`config.mk`:
```
export PLATFORM = asap7
export DESIGN_NAME = mips_multicycle_control
export DESIGN_NICKNAME = d
export VERILOG_FILES = /design/src/rtl/mips_multicycle_control.sv
export SDC_FILE = /design/constraint.sdc
export NUM_CORES = 1
export LEC_CHECK = 0
export BUFFER_PORTS_ARGS = -buffer_cell BUFx2_ASAP7_75t_R
export CORE_MARGIN = 1.5
export CORE_UTILIZATION = 50
export CORNER = BC
export CTS_CLUSTER_DIAMETER = 50
export DETAILED_ROUTE_END_ITERATION = 10
export PLACE_DENSITY = 0.84
export SYNTH_ARGS = -nofsm -noshare
export SYNTH_HDL_FRONTEND = slang
export SYNTH_SLANG_ARGS = --single-unit
```
`constraint.sdc`:
```
# times in ps, capacitances in fF
create_clock -name clk -period 405 [get_ports clk]
set_clock_uncertainty 10 [all_clocks]
set_input_delay 40.5 -clock clk [delete_from_list [all_inputs] [get_ports clk]]
set_output_delay 40.5 -clock clk [all_outputs]
set_load 5 [all_outputs]
```
`src/rtl/mips_multicycle_control.sv`:
```
`default_nettype none
// ============================================================================
// Module   : mips_multicycle_control
// Brief    : Multicycle MIPS control FSM with ALU decoder (lw, sw, R, beq,
//            addi, j) driving datapath selects, strobes and PC enable.
// Revision : 1.0
// ============================================================================
module mips_multicycle_control #(
    parameter bit ILLEGAL_TRAP = 1'b0
) (
    input  logic       clk,
    input  logic       reset,
    input  logic [5:0] Op,
    input  logic [5:0] Funct,
    input  logic       Zero,
    output logic       IorD,
    output logic       MemWrite,
    output logic       IRWrite,
    output logic       RegDst,
    output logic       MemtoReg,
    output logic       RegWrite,
    output logic       ALUSrcA,
    output logic [1:0] ALUSrcB,
    output logic [2:0] ALUControl,
    output logic [1:0] PCSrc,
    output logic       PCEn,
    output logic       Illegal,
    output logic [3:0] State
);

    localparam logic [3:0] c_FETCH    = 4'd0;
    localparam logic [3:0] c_DECODE   = 4'd1;
    localparam logic [3:0] c_MEMADR   = 4'd2;
    localparam logic [3:0] c_MEMREAD  = 4'd3;
    localparam logic [3:0] c_MEMWB    = 4'd4;
    localparam logic [3:0] c_MEMWRITE = 4'd5;
    localparam logic [3:0] c_EXECUTE  = 4'd6;
    localparam logic [3:0] c_ALUWB    = 4'd7;
    localparam logic [3:0] c_BRANCH   = 4'd8;
    localparam logic [3:0] c_ADDIEX   = 4'd9;
    localparam logic [3:0] c_ADDIWB   = 4'd10;
    localparam logic [3:0] c_JUMP     = 4'd11;
    localparam logic [3:0] c_TRAP     = 4'd12;

    localparam logic [5:0] c_OP_LW    = 6'b100011;
    localparam logic [5:0] c_OP_SW    = 6'b101011;
    localparam logic [5:0] c_OP_RTYPE = 6'b000000;
    localparam logic [5:0] c_OP_BEQ   = 6'b000100;
    localparam logic [5:0] c_OP_ADDI  = 6'b001000;
    localparam logic [5:0] c_OP_J     = 6'b000010;

    logic [3:0] r_state;
    logic [3:0] w_next;
    logic       w_funct_ok;
    logic [1:0] w_aluop;
    logic       w_pcwrite;
    logic       w_branch;
    logic       w_memwrite;
    logic       w_irwrite;
    logic       w_regwrite;
    logic       w_illegal;

    always_ff @(posedge clk or posedge reset) begin
        if (reset) begin
            r_state <= c_FETCH;
        end else begin
            r_state <= w_next;
        end
    end

    always_comb begin
        w_funct_ok = 1'b0;
        case (Funct)
            6'b100000, 6'b100010, 6'b100100, 6'b100101, 6'b101010: w_funct_ok = 1'b1;
            default:                                               w_funct_ok = 1'b0;
        endcase
    end

    // Illegal opcodes are only resolved in DECODE; later states trust the IR.
    always_comb begin
        w_next = c_FETCH;
        case (r_state)
            c_FETCH:  w_next = c_DECODE;
            c_DECODE: begin
                case (Op)
                    c_OP_LW, c_OP_SW: w_next = c_MEMADR;
                    c_OP_RTYPE:       w_next = w_funct_ok ? c_EXECUTE
                                             : (ILLEGAL_TRAP ? c_TRAP : c_FETCH);
                    c_OP_BEQ:         w_next = c_BRANCH;
                    c_OP_ADDI:        w_next = c_ADDIEX;
                    c_OP_J:           w_next = c_JUMP;
                    default:          w_next = ILLEGAL_TRAP ? c_TRAP : c_FETCH;
                endcase
            end
            c_MEMADR:  w_next = (Op == c_OP_SW) ? c_MEMWRITE : c_MEMREAD;
            c_MEMREAD: w_next = c_MEMWB;
            c_EXECUTE: w_next = c_ALUWB;
            c_ADDIEX:  w_next = c_ADDIWB;
            c_TRAP:    w_next = c_TRAP;
            default:   w_next = c_FETCH;
        endcase
    end

    always_comb begin
        IorD       = 1'b0;
        w_memwrite = 1'b0;
        w_irwrite  = 1'b0;
        RegDst     = 1'b0;
        MemtoReg   = 1'b0;
        w_regwrite = 1'b0;
        ALUSrcA    = 1'b0;
        ALUSrcB    = 2'b00;
        w_aluop    = 2'b00;
        PCSrc      = 2'b00;
        w_pcwrite  = 1'b0;
        w_branch   = 1'b0;
        w_illegal  = 1'b0;
        case (r_state)
            c_FETCH: begin
                ALUSrcB   = 2'b01;
                w_irwrite = 1'b1;
                w_pcwrite = 1'b1;
            end
            c_DECODE:   ALUSrcB = 2'b11;
            c_MEMADR: begin
                ALUSrcA = 1'b1;
                ALUSrcB = 2'b10;
            end
            c_MEMREAD:  IorD = 1'b1;
            c_MEMWB: begin
                MemtoReg   = 1'b1;
                w_regwrite = 1'b1;
            end
            c_MEMWRITE: begin
                IorD       = 1'b1;
                w_memwrite = 1'b1;
            end
            c_EXECUTE: begin
                ALUSrcA = 1'b1;
                w_aluop = 2'b10;
            end
            c_ALUWB: begin
                RegDst     = 1'b1;
                w_regwrite = 1'b1;
            end
            c_BRANCH: begin
                ALUSrcA  = 1'b1;
                w_aluop  = 2'b01;
                PCSrc    = 2'b01;
                w_branch = 1'b1;
            end
            c_ADDIEX: begin
                ALUSrcA = 1'b1;
                ALUSrcB = 2'b10;
            end
            c_ADDIWB:   w_regwrite = 1'b1;
            c_JUMP: begin
                PCSrc     = 2'b10;
                w_pcwrite = 1'b1;
            end
            c_TRAP:     w_illegal = 1'b1;
            default:    w_illegal = 1'b0;
        endcase
    end

    always_comb begin
        ALUControl = 3'b010;
        case (w_aluop)
            2'b01:   ALUControl = 3'b110;
            2'b10: begin
                case (Funct)
                    6'b100010: ALUControl = 3'b110;
                    6'b100100: ALUControl = 3'b000;
                    6'b100101: ALUControl = 3'b001;
                    6'b101010: ALUControl = 3'b111;
                    default:   ALUControl = 3'b010;
                endcase
            end
            default: ALUControl = 3'b010;
        endcase
    end

    // Strobes are gated by reset so an aborted instruction writes nothing.
    assign MemWrite = w_memwrite & ~reset;
    assign IRWrite  = w_irwrite & ~reset;
    assign RegWrite = w_regwrite & ~reset;
    assign PCEn     = (w_pcwrite | (w_branch & Zero)) & ~reset;
    assign Illegal  = w_illegal & ~reset;
    assign State    = r_state;

endmodule
`default_nettype wire

```
==> impl_metrics.tcl, run 1 <==
set metrics [dict create \
    status "complete, no violations" \
    hold_ws_ps 13.1 \
    yosysSeqAreaShare_pct 16.8 \
    syn_area_sq_um 9.04 \
    wl_per_cell_um 1.55 \
    post-route-period-util_pct 62.2 \
    tightestPinTransition_ps 94.1 \
    grt_start_max_net_pins 15 \
    multi_input_area_sq_um 6.24 \
    routed_wl_um 230 \
    hold_class "in -> async" \
    numCtsBuffers 3 \
    rows 15 \
    synthesis.instances 82 \
    max-slew-margin-rel_pct 70.6 \
    fin_util_pct 71.8 \
    yosys_warnings 1 \
    dr_wl_m3_um 106 \
    fmax_ghz 3.97 \
    worstRegToRegCells 4 \
    p_leak_nw 7.66 \
    grt_pass1_wl_um 368 \
    start_util_pct 53.0 \
    firstDrtPassIters 2 \
    yosys.area_share.simple_pct 41.0 \
    postCtsSetupRepairBufs 0 \
    synth_comb_area_leader "simple AND/OR/NAND/NOR gates" \
    viasPerCell 6.20 \
    crit_required_ps 355 \
    wl_m2_um 76 \
    seqCellArea_sq_um 1.52 \
    endpoint_kind "output port" \
    worstSkewPairLatency_ps 25 \
    grt_usage_pct 5.42 \
    cts_buffer_depth 2 \
    cp_cell_sequence "AND2x2 > AND2x2 > AND3x1 > OR2x2 > BUFx2" \
    area_growth_pct 35.5 \
    wl_m4_um 29 \
    max_cap_violations 0 \
    antenna_left 0 \
    post_cts_resized 0 \
    synth_cell_types 32 \
    power_mw 0.149 \
    setup_tns_ps 0 \
    drc 0 \
    synth_compound_area_share_pct 26.3 \
    fill_cells 109 \
    grt_pass1_vias 887 \
    clk_pin_slew_ps 8 \
    r2r_slack_ps 202 \
    vdd_ir_drop_max_mv 3.66 \
    crit_type "reg -> out" \
    slew_viol_final 0 \
    finalHoldViolCount 0 \
    design_area_sq_um 12.2 \
    cts-htree-levels 1 \
    cts_sinks 4 \
    root_buffer "BUFx2" \
    crit_fanout 14 \
    final_cells 148 \
    grt-ovfl-total 0 \
    avgSynthCellArea_sq_um 0.110 \
    setup_viol_count_final 0 \
    dp_cells 145 \
    arrival_ps 201 \
    ctsHoldBuffers 0 \
    core_area_sq_um 17.1 \
    diodes 0 \
    vias 918 \
    nets 135 \
    cp_slowest_cell "DFFASRHQNx1" \
    synth-seq-cells 4 \
    dp_slack_ps 182 \
    setup_slack_ps 153 \
    dieArea_sq_um 52.6 \
    dpl_cell_area_sq_um 12.0 \
    start_kind "flip-flop" \
    cts_tree "built" \
    die_h_um 7.25 \
    synth-xor-area-share_pct 1.77 \
    die-width_um 7.25 \
    place.port_buffers 34 \
    gp_congestion 0.512 \
    synth_fa_ha_area_share_pct 0 \
    finalCriticalPeriod_ps 252 \
    crit_top_cell "AND2x2" \
    rsz0062_at_grt "false" \
    slowest_delay_ps 75 \
    largest_register_ffs 4 \
    io-pin-count 35 \
    initialDrtViolationCount 11 \
    dp_hpwl_um 193 \
    powerDensity_mw_per_mm2 12200 \
    drive_above_1_share_pct 54.2 \
]
logic make-up after synthesis:
group / Yosys count
DFF: 4
other: 1
xor gates and xnor gates: 1
and+or+nand+nor: 39
buffers and inverters: 17
AOI/OAI and AO/OA: 20
worst paths after layout:
check                           startpoint            end
max in group asynchronous            reset       State[0]
worst max register to register    State[2]       State[1]
worst min register to register    State[1]       State[3]
worst min-delay path                 reset       State[1]
min in group clk                     Op[2]       State[1]
worst max-delay path              State[0]  ALUControl[2]
cell usage after synthesis:
master	number	area, sq um
AND3x1	14	1.22
INVx1	9	0.394
AND2x2	8	0.700
OA211x2	5	0.583
DFFASRHQNx1	4	1.52
NOR2x1	4	0.350
OA21x2	4	0.408
AO21x1	3	0.262
AND2x4	2	0.292
AND4x1	2	0.204
AND5x1	2	0.233
AO32x1	2	0.233
BUFx2	2	0.146
INVx3	2	0.146
OR4x1	2	0.204
AO211x2	1	0.233
AO221x1	1	0.146
AO22x1	1	0.131
AOI21x1	1	0.117
BUFx12f	1	0.262
BUFx3	1	0.0875
INVx2	1	0.0583
INVx8	1	0.146
NAND2x1	1	0.0875
OAI21x1	1	0.117
OAI22x1	1	0.146
OR2x2	1	0.0875
OR3x1	1	0.0875
OR4x2	1	0.117
OR5x1	1	0.117
TIEHIx1	1	0.0437
XOR2x2	1	0.160
critical path: cells and delay by family, from the launching register on:
family,cells,cell delay [ps]
flip-flops,1,75
AND/OR/NAND/NOR,4,80
buffers and inverters,1,18
power by group:
part | total, mW | switching [mW] | internal (mW)
logic | 0.0996 | 0.0529 | 0.0466
registers | 0.0335 | 0.0168 | 0.0167
clock network | 0.0160 | 0.00628 | 0.00976
total | 0.149 | 0.0760 | 0.0731
metal layers:
layer | vias up | track usage, % | share of wire, %
M7 | - | 0 | 0
M6 | 0 | 0 | 0
M5 | 0 | 3.05 | 7.8
M4 | 22 | 2.43 | 13
M3 | 77 | 10.5 | 46
M2 | 455 | 10.6 | 33
M1 | 364 | - | -
placed cells by master, fill, tap and decap left out, drive strengths merged, types with 2 or more instances in the layout:
cell type,instances
OR4,3
AO21,3
AND3,14
AND4,2
DFFASRHQN,4
AND5,2
TIEHI,4
OA211,5
OA21,4
NOR2,4
BUF,37
INV,13
AND2,10
AO32,2
final cells by class:
| type | instances | share of cell area [%] |
|---|---|---|
| clock buffers | 3 | 1.79 |
| inverters | 13 | 6.07 |
| flip-flops and latches | 4 | 12.4 |
| repair buffers | 34 | 20.2 |
| well taps | 30 | 7.14 |
| tie cells | 4 | 1.43 |
| multi-input cells | 60 | 51.0 |
(Power assumes the default switching activity.)
==> run 2: changes to the inputs <==
--- a/config.mk
+++ b/config.mk
@@ -7,11 +7,11 @@
 export LEC_CHECK = 0
 export BUFFER_PORTS_ARGS = -buffer_cell BUFx2_ASAP7_75t_R
 export CORE_MARGIN = 1.5
-export CORE_UTILIZATION = 50
+export CORE_UTILIZATION = 42
 export CORNER = BC
 export CTS_CLUSTER_DIAMETER = 50
 export DETAILED_ROUTE_END_ITERATION = 10
-export PLACE_DENSITY = 0.84
+export PLACE_DENSITY = 0.76
 export SYNTH_ARGS = -nofsm -noshare
 export SYNTH_HDL_FRONTEND = slang
 export SYNTH_SLANG_ARGS = --single-unit
==> constraint.sdc (replaced) <==
# times in ps, capacitances in fF
create_clock -name clk -period 204 [get_ports clk]
set_clock_uncertainty 10 [all_clocks]
set_input_delay 20.4 -clock clk [delete_from_list [all_inputs] [get_ports clk]]
set_output_delay 20.4 -clock clk [all_outputs]
set_load 5 [all_outputs]
==> run 2 against run 1 <==
Utilization decreased by 1.3 points. Via count is 6.8% higher. Critical endpoint is now Illegal. Sequential power grew 34%. Largest cell class unchanged.
==> impl_metrics.tcl, run 2 (synthesis gave the netlist of run 1 again) <==
set metrics [dict create \
    status "complete, no violations" \
    core_area_sq_um 19.8 \
    clk_pin_slew_ps 8 \
    cts_tree "built" \
    crit_required_ps 174 \
    use_m2_pct 9.12 \
    fill_cells 128 \
    p_leak_nw 10.2 \
    slew_viol_final 0 \
    nets 149 \
    most-common-layout-cells "BUFx2, AND3x1, BUFx3, INVx1, AND2x2" \
    fmax_ghz 5.03 \
    gp_congestion 0.494 \
    grt_pass1_wl_um 393 \
    place.port_buffers 34 \
    max_cap_violations 0 \
    wl_m4_um 24 \
    hold_ws_ps 5.09 \
    seqCellArea_sq_um 1.52 \
    tightestPinTransition_ps 47.8 \
    routed_wl_um 248 \
    arrival_ps 169 \
    max-slew-margin-rel_pct 85.1 \
    crit_type "reg -> out" \
    hold_class "in -> async" \
    grt_pass1_vias 953 \
    crit_start "State[2]" \
    post-route-period-util_pct 97.5 \
    multi_input_area_sq_um 6.30 \
    dieArea_sq_um 58.4 \
    endpoint_kind "output port" \
    dr_wl_m3_um 122 \
    dp_cells 151 \
    cts_sinks 4 \
    powerDensity_mw_per_mm2 24500 \
    finalHoldViolCount 0 \
    start_util_pct 45.6 \
    viasPerCell 5.98 \
    grt_start_max_net_pins 10 \
    setup_slack_ps 5.08 \
    rsz0062_at_grt "true" \
    grt_use_m4_pct 2.05 \
    grt-ovfl-total 0 \
    drive_above_1_share_pct 59.1 \
    finalCriticalPeriod_ps 199 \
    grt_usage_pct 5.12 \
    io-pin-count 35 \
    vdd_ir_drop_max_mv 8.67 \
    dp_slack_ps 16.7 \
    wl_m2_um 77 \
    dp_hpwl_um 205 \
    area_growth_pct 54.7 \
    diodes 0 \
    r2r-start "State[2]" \
    fin_util_pct 70.5 \
    final_common_cell "BUFx2" \
    firstDrtPassIters 2 \
    root_buffer "BUFx2" \
    crit_fanout 7 \
    largest_register_ffs 4 \
    cts-htree-levels 1 \
    vias 980 \
    start_kind "flip-flop" \
    top_usage_layer "M3" \
    wl_per_cell_um 1.51 \
    die-width_um 7.64 \
    grtUsagem3_pct 10.1 \
    cts_buffer_depth 2 \
    final_cells 164 \
    setup_tns_ps 0 \
    antenna_left 0 \
    worstSkewPairLatency_ps 26 \
    numCtsBuffers 3 \
    initialDrtViolationCount 5 \
    setup_viol_count_final 0 \
    die_h_um 7.64 \
    rows 16 \
    drc 0 \
]
run 2: cell types whose count changed in the layout (fill, tap and decap cells not counted), sizes merged:
| cell | before | now |
|---|---|---|
| BUF | 37 | 51 |
run 2: routing by layer:
| metal | vias to the layer above | part of all wire [%] |
|---|---|---|
| M1 | 392 | - |
| M3 | 67 | 49 |
| M2 | 497 | 31 |
| M5 | 0 | 8.9 |
| M7 | - | 0 |
| M6 | 0 | 0 |
| M4 | 24 | 9.7 |
run 2: final timing paths:
kind	endpoint	slack, ps	depth (start not counted)
min in group clk	State[1]	19	4
min	State[0]	5	3
max reg2reg	State[2]	27	6
min reg2reg	State[0]	73	3
max in group asynchronous	State[2]	168	3
max	Illegal	5	6
run 2: cell type report:
cell class	instances	share of cell area (%)
well taps	32	6.67
inverters	13	5.32
flip-flops and latches	4	10.8
clock buffers	3	1.56
repair buffers	48	29.3
tie cells	4	1.25
multi-input cells	60	45.0
run 2: timing repair:
action | 4_1_cts | 5_1_grt
setup buffers | 5 | 4
pin swaps | 0 | 3
endpoints found under the setup margin | 5 | 6
hold buffers | 1 | 0
resized for setup | 1 | 10
hold endpoints to repair | 4 | 0
run 2: critical path, cell delays in order, from the launching register on:
cell and delay, ps:
DFFASRHQNx1 45, BUFx6f 20, INVx8 7, AND2x2 17
AND3x1 21, AND2x2 17, BUFx6f 14
run 2: report_power, final:
| part | leakage [nW] | switching (mW) | internal (mW) |
|---|---|---|---|
| clock network | 0.130 | 0.0124 | 0.0194 |
| logic | 9.69 | 0.137 | 0.129 |
| registers | 0.422 | 0.0120 | 0.0330 |
run 2: per-stage QoR:
| stage | cell area, sq um | power (mW) |
|---|---|---|
| 6_report | 14.0 | 0.343 |
| 4_1_cts | 13.3 | 0.325 |
| 2_1_floorplan | 9.17 | 0.222 |
| 3_3_place_gp | 12.5 | 0.273 |
| 5_1_grt | 14.0 | 0.355 |
| 3_5_place_dp | 12.5 | 0.275 |
==> run 3: changes to the inputs <==
--- a/config.mk
+++ b/config.mk
@@ -7,11 +7,12 @@
 export LEC_CHECK = 0
 export BUFFER_PORTS_ARGS = -buffer_cell BUFx2_ASAP7_75t_R
 export CORE_MARGIN = 1.5
-export CORE_UTILIZATION = 42
+export CORE_UTILIZATION = 44
 export CORNER = BC
+export CTS_BUF_LIST = BUFx8_ASAP7_75t_R
 export CTS_CLUSTER_DIAMETER = 50
 export DETAILED_ROUTE_END_ITERATION = 10
-export PLACE_DENSITY = 0.76
+export PLACE_DENSITY = 0.78
 export SYNTH_ARGS = -nofsm -noshare
 export SYNTH_HDL_FRONTEND = slang
 export SYNTH_SLANG_ARGS = --single-unit
==> run 3 against run 2 <==
Critical path depth shrank 1. Combinational power grew 3%. Power grew 16%. Clock power grew to 2.5 times the previous value. First-iteration DRC count grew to 3.0 times the previous value. Register-to-register slack lost 11 ps. Flip-flop and latch count is the same. Fmax shrank 2.2%. Count of clock-buffer cells in the layout is the same. Critical endpoint is now PCEn.
==> impl_metrics.tcl, run 3 (synthesis gave the netlist of run 1 again) <==
set metrics [dict create \
    most-common-layout-cells "BUFx2, AND3x1, BUFx3, INVx1, AND2x2" \
    start_util_pct 46.7 \
    dieArea_sq_um 56.7 \
    rsz0062_at_grt "true" \
    slew_viol_final 0 \
    wl_per_cell_um 1.56 \
    rows 16 \
    vias 1010 \
    viasPerCell 6.05 \
    finalCriticalPeriod_ps 203 \
    hold_class "in -> async" \
    vdd_ir_drop_max_mv 11.8 \
    drive_above_1_share_pct 60.0 \
    crit_required_ps 174 \
    design_area_sq_um 14.6 \
    setup_viol_count_final 0 \
    grt_usage_pct 5.43 \
    diodes 0 \
    crit_start "State[1]" \
    routed_wl_um 261 \
    final_common_cell "BUFx2" \
    gp_congestion 0.506 \
    dp_hpwl_um 207 \
    clk_pin_slew_ps 7 \
    endpoint_kind "output port" \
    wl_m4_um 28 \
    place.port_buffers 34 \
    crit_fanout 3 \
    post-route-period-util_pct 99.7 \
    numCtsBuffers 3 \
    worstSkewPairLatency_ps 31 \
    powerDensity_mw_per_mm2 27200 \
    grt_pass1_vias 931 \
    firstDrtPassIters 3 \
    largest_register_ffs 4 \
    worstRegToRegCells 6 \
    cts-htree-levels 1 \
    finalHoldViolCount 0 \
    status "complete, no violations" \
    p_leak_nw 11.0 \
    io-pin-count 35 \
    die_h_um 7.53 \
    r2r_slack_ps 16 \
    antenna_left 0 \
    max_cap_violations 0 \
    die-width_um 7.53 \
    rr_endpoint "State[1]" \
    drc 0 \
    grt_pass1_wl_um 404 \
    start_kind "flip-flop" \
    cts_tree "built" \
    dr_wl_m3_um 131 \
    fill_cells 102 \
    r2r-start "State[2]" \
    initialDrtViolationCount 15 \
    wl_m2_um 86 \
    core_area_sq_um 19.4 \
    max-slew-margin-rel_pct 85.4 \
    fin_util_pct 75.5 \
    grt_start_max_net_pins 10 \
    root_buffer "BUFx8" \
    nets 152 \
    fmax_ghz 4.92 \
    tightestPinTransition_ps 46.7 \
    arrival_ps 173 \
    grt-ovfl-total 0 \
    power_mw 0.398 \
    cts_buffer_depth 2 \
    critPathCapture "PCEn" \
    area_growth_pct 61.8 \
    cts_sinks 4 \
    dpl_cell_area_sq_um 12.5 \
    crit_type "reg -> out" \
]
==> run 3: where the power goes <==
| part | internal (mW) | switching [mW] |
|---|---|---|
| sequential | 0.0330 | 0.00932 |
| combinational | 0.133 | 0.142 |
| clock | 0.0660 | 0.0142 |
==> run 3: area by class of cell <==
type                       count  area (sq um)  share of cell area [%]
multi-input combinational     60          6.30                    43.1
timing repair buffer          51          4.43                    30.3
sequential                     4          1.52                    10.4
tap                           32         0.933                    6.38
inverter                      13         0.744                    5.08
clock buffer                   3         0.525                    3.59
tie                            4         0.175                    1.20
==> run 3: metrics by stage <==
| stage | instances | setup WS, ps | hold slack (ps) | TNS, ps |
|---|---|---|---|---|
| floorplan | 85 | 30.2 | 7.85 | 0 |
| global placement | 152 | 21.2 | 19.0 | 0 |
| detailed placement | 152 | 19.9 | 18.9 | 0 |
| CTS | 164 | 1.20 | 11.7 | 0 |
| global route | 167 | -1.76 | 14.3 | -2.54 |
| finish | 167 | 0.649 | 11.8 | 0 |
==> run 3: what timing repair did <==
item | CTS | global route
gates resized for setup | 4 | 12
endpoints found under the setup margin | 7 | 6
hold endpoints to repair | 4 | 0
pin swaps | 1 | 2
hold buffers | 2 | 0
setup buffers | 7 | 3
==> run 3: how the worst min path moves through the flow <==
stage | from | end | cells after the start
5_1_grt | reset | State[1] | 4
3_3_place_gp | reset | State[1] | 2
2_1_floorplan | reset | State[0] | 1
3_5_place_dp | reset | State[1] | 2
6_report | reset | State[1] | 4
4_1_cts | reset | State[1] | 4
==> run 3: layer usage <==
layer	part of all wire (%)	vias to the layer above	global-route usage, %
M1	-	398	-
M2	33	517	10.1
M3	50	74	10.9
M4	11	21	2.94
M5	5.4	0	2.55
M6	0	0	0
M7	0	-	0
==> run 3: critical path: stages, from the launching register on <==
cell,delay [ps]
DFFASRHQNx1,45
BUFx3,17
BUFx3,14
OA211x2,27
OA211x2,23
BUFx6f,15
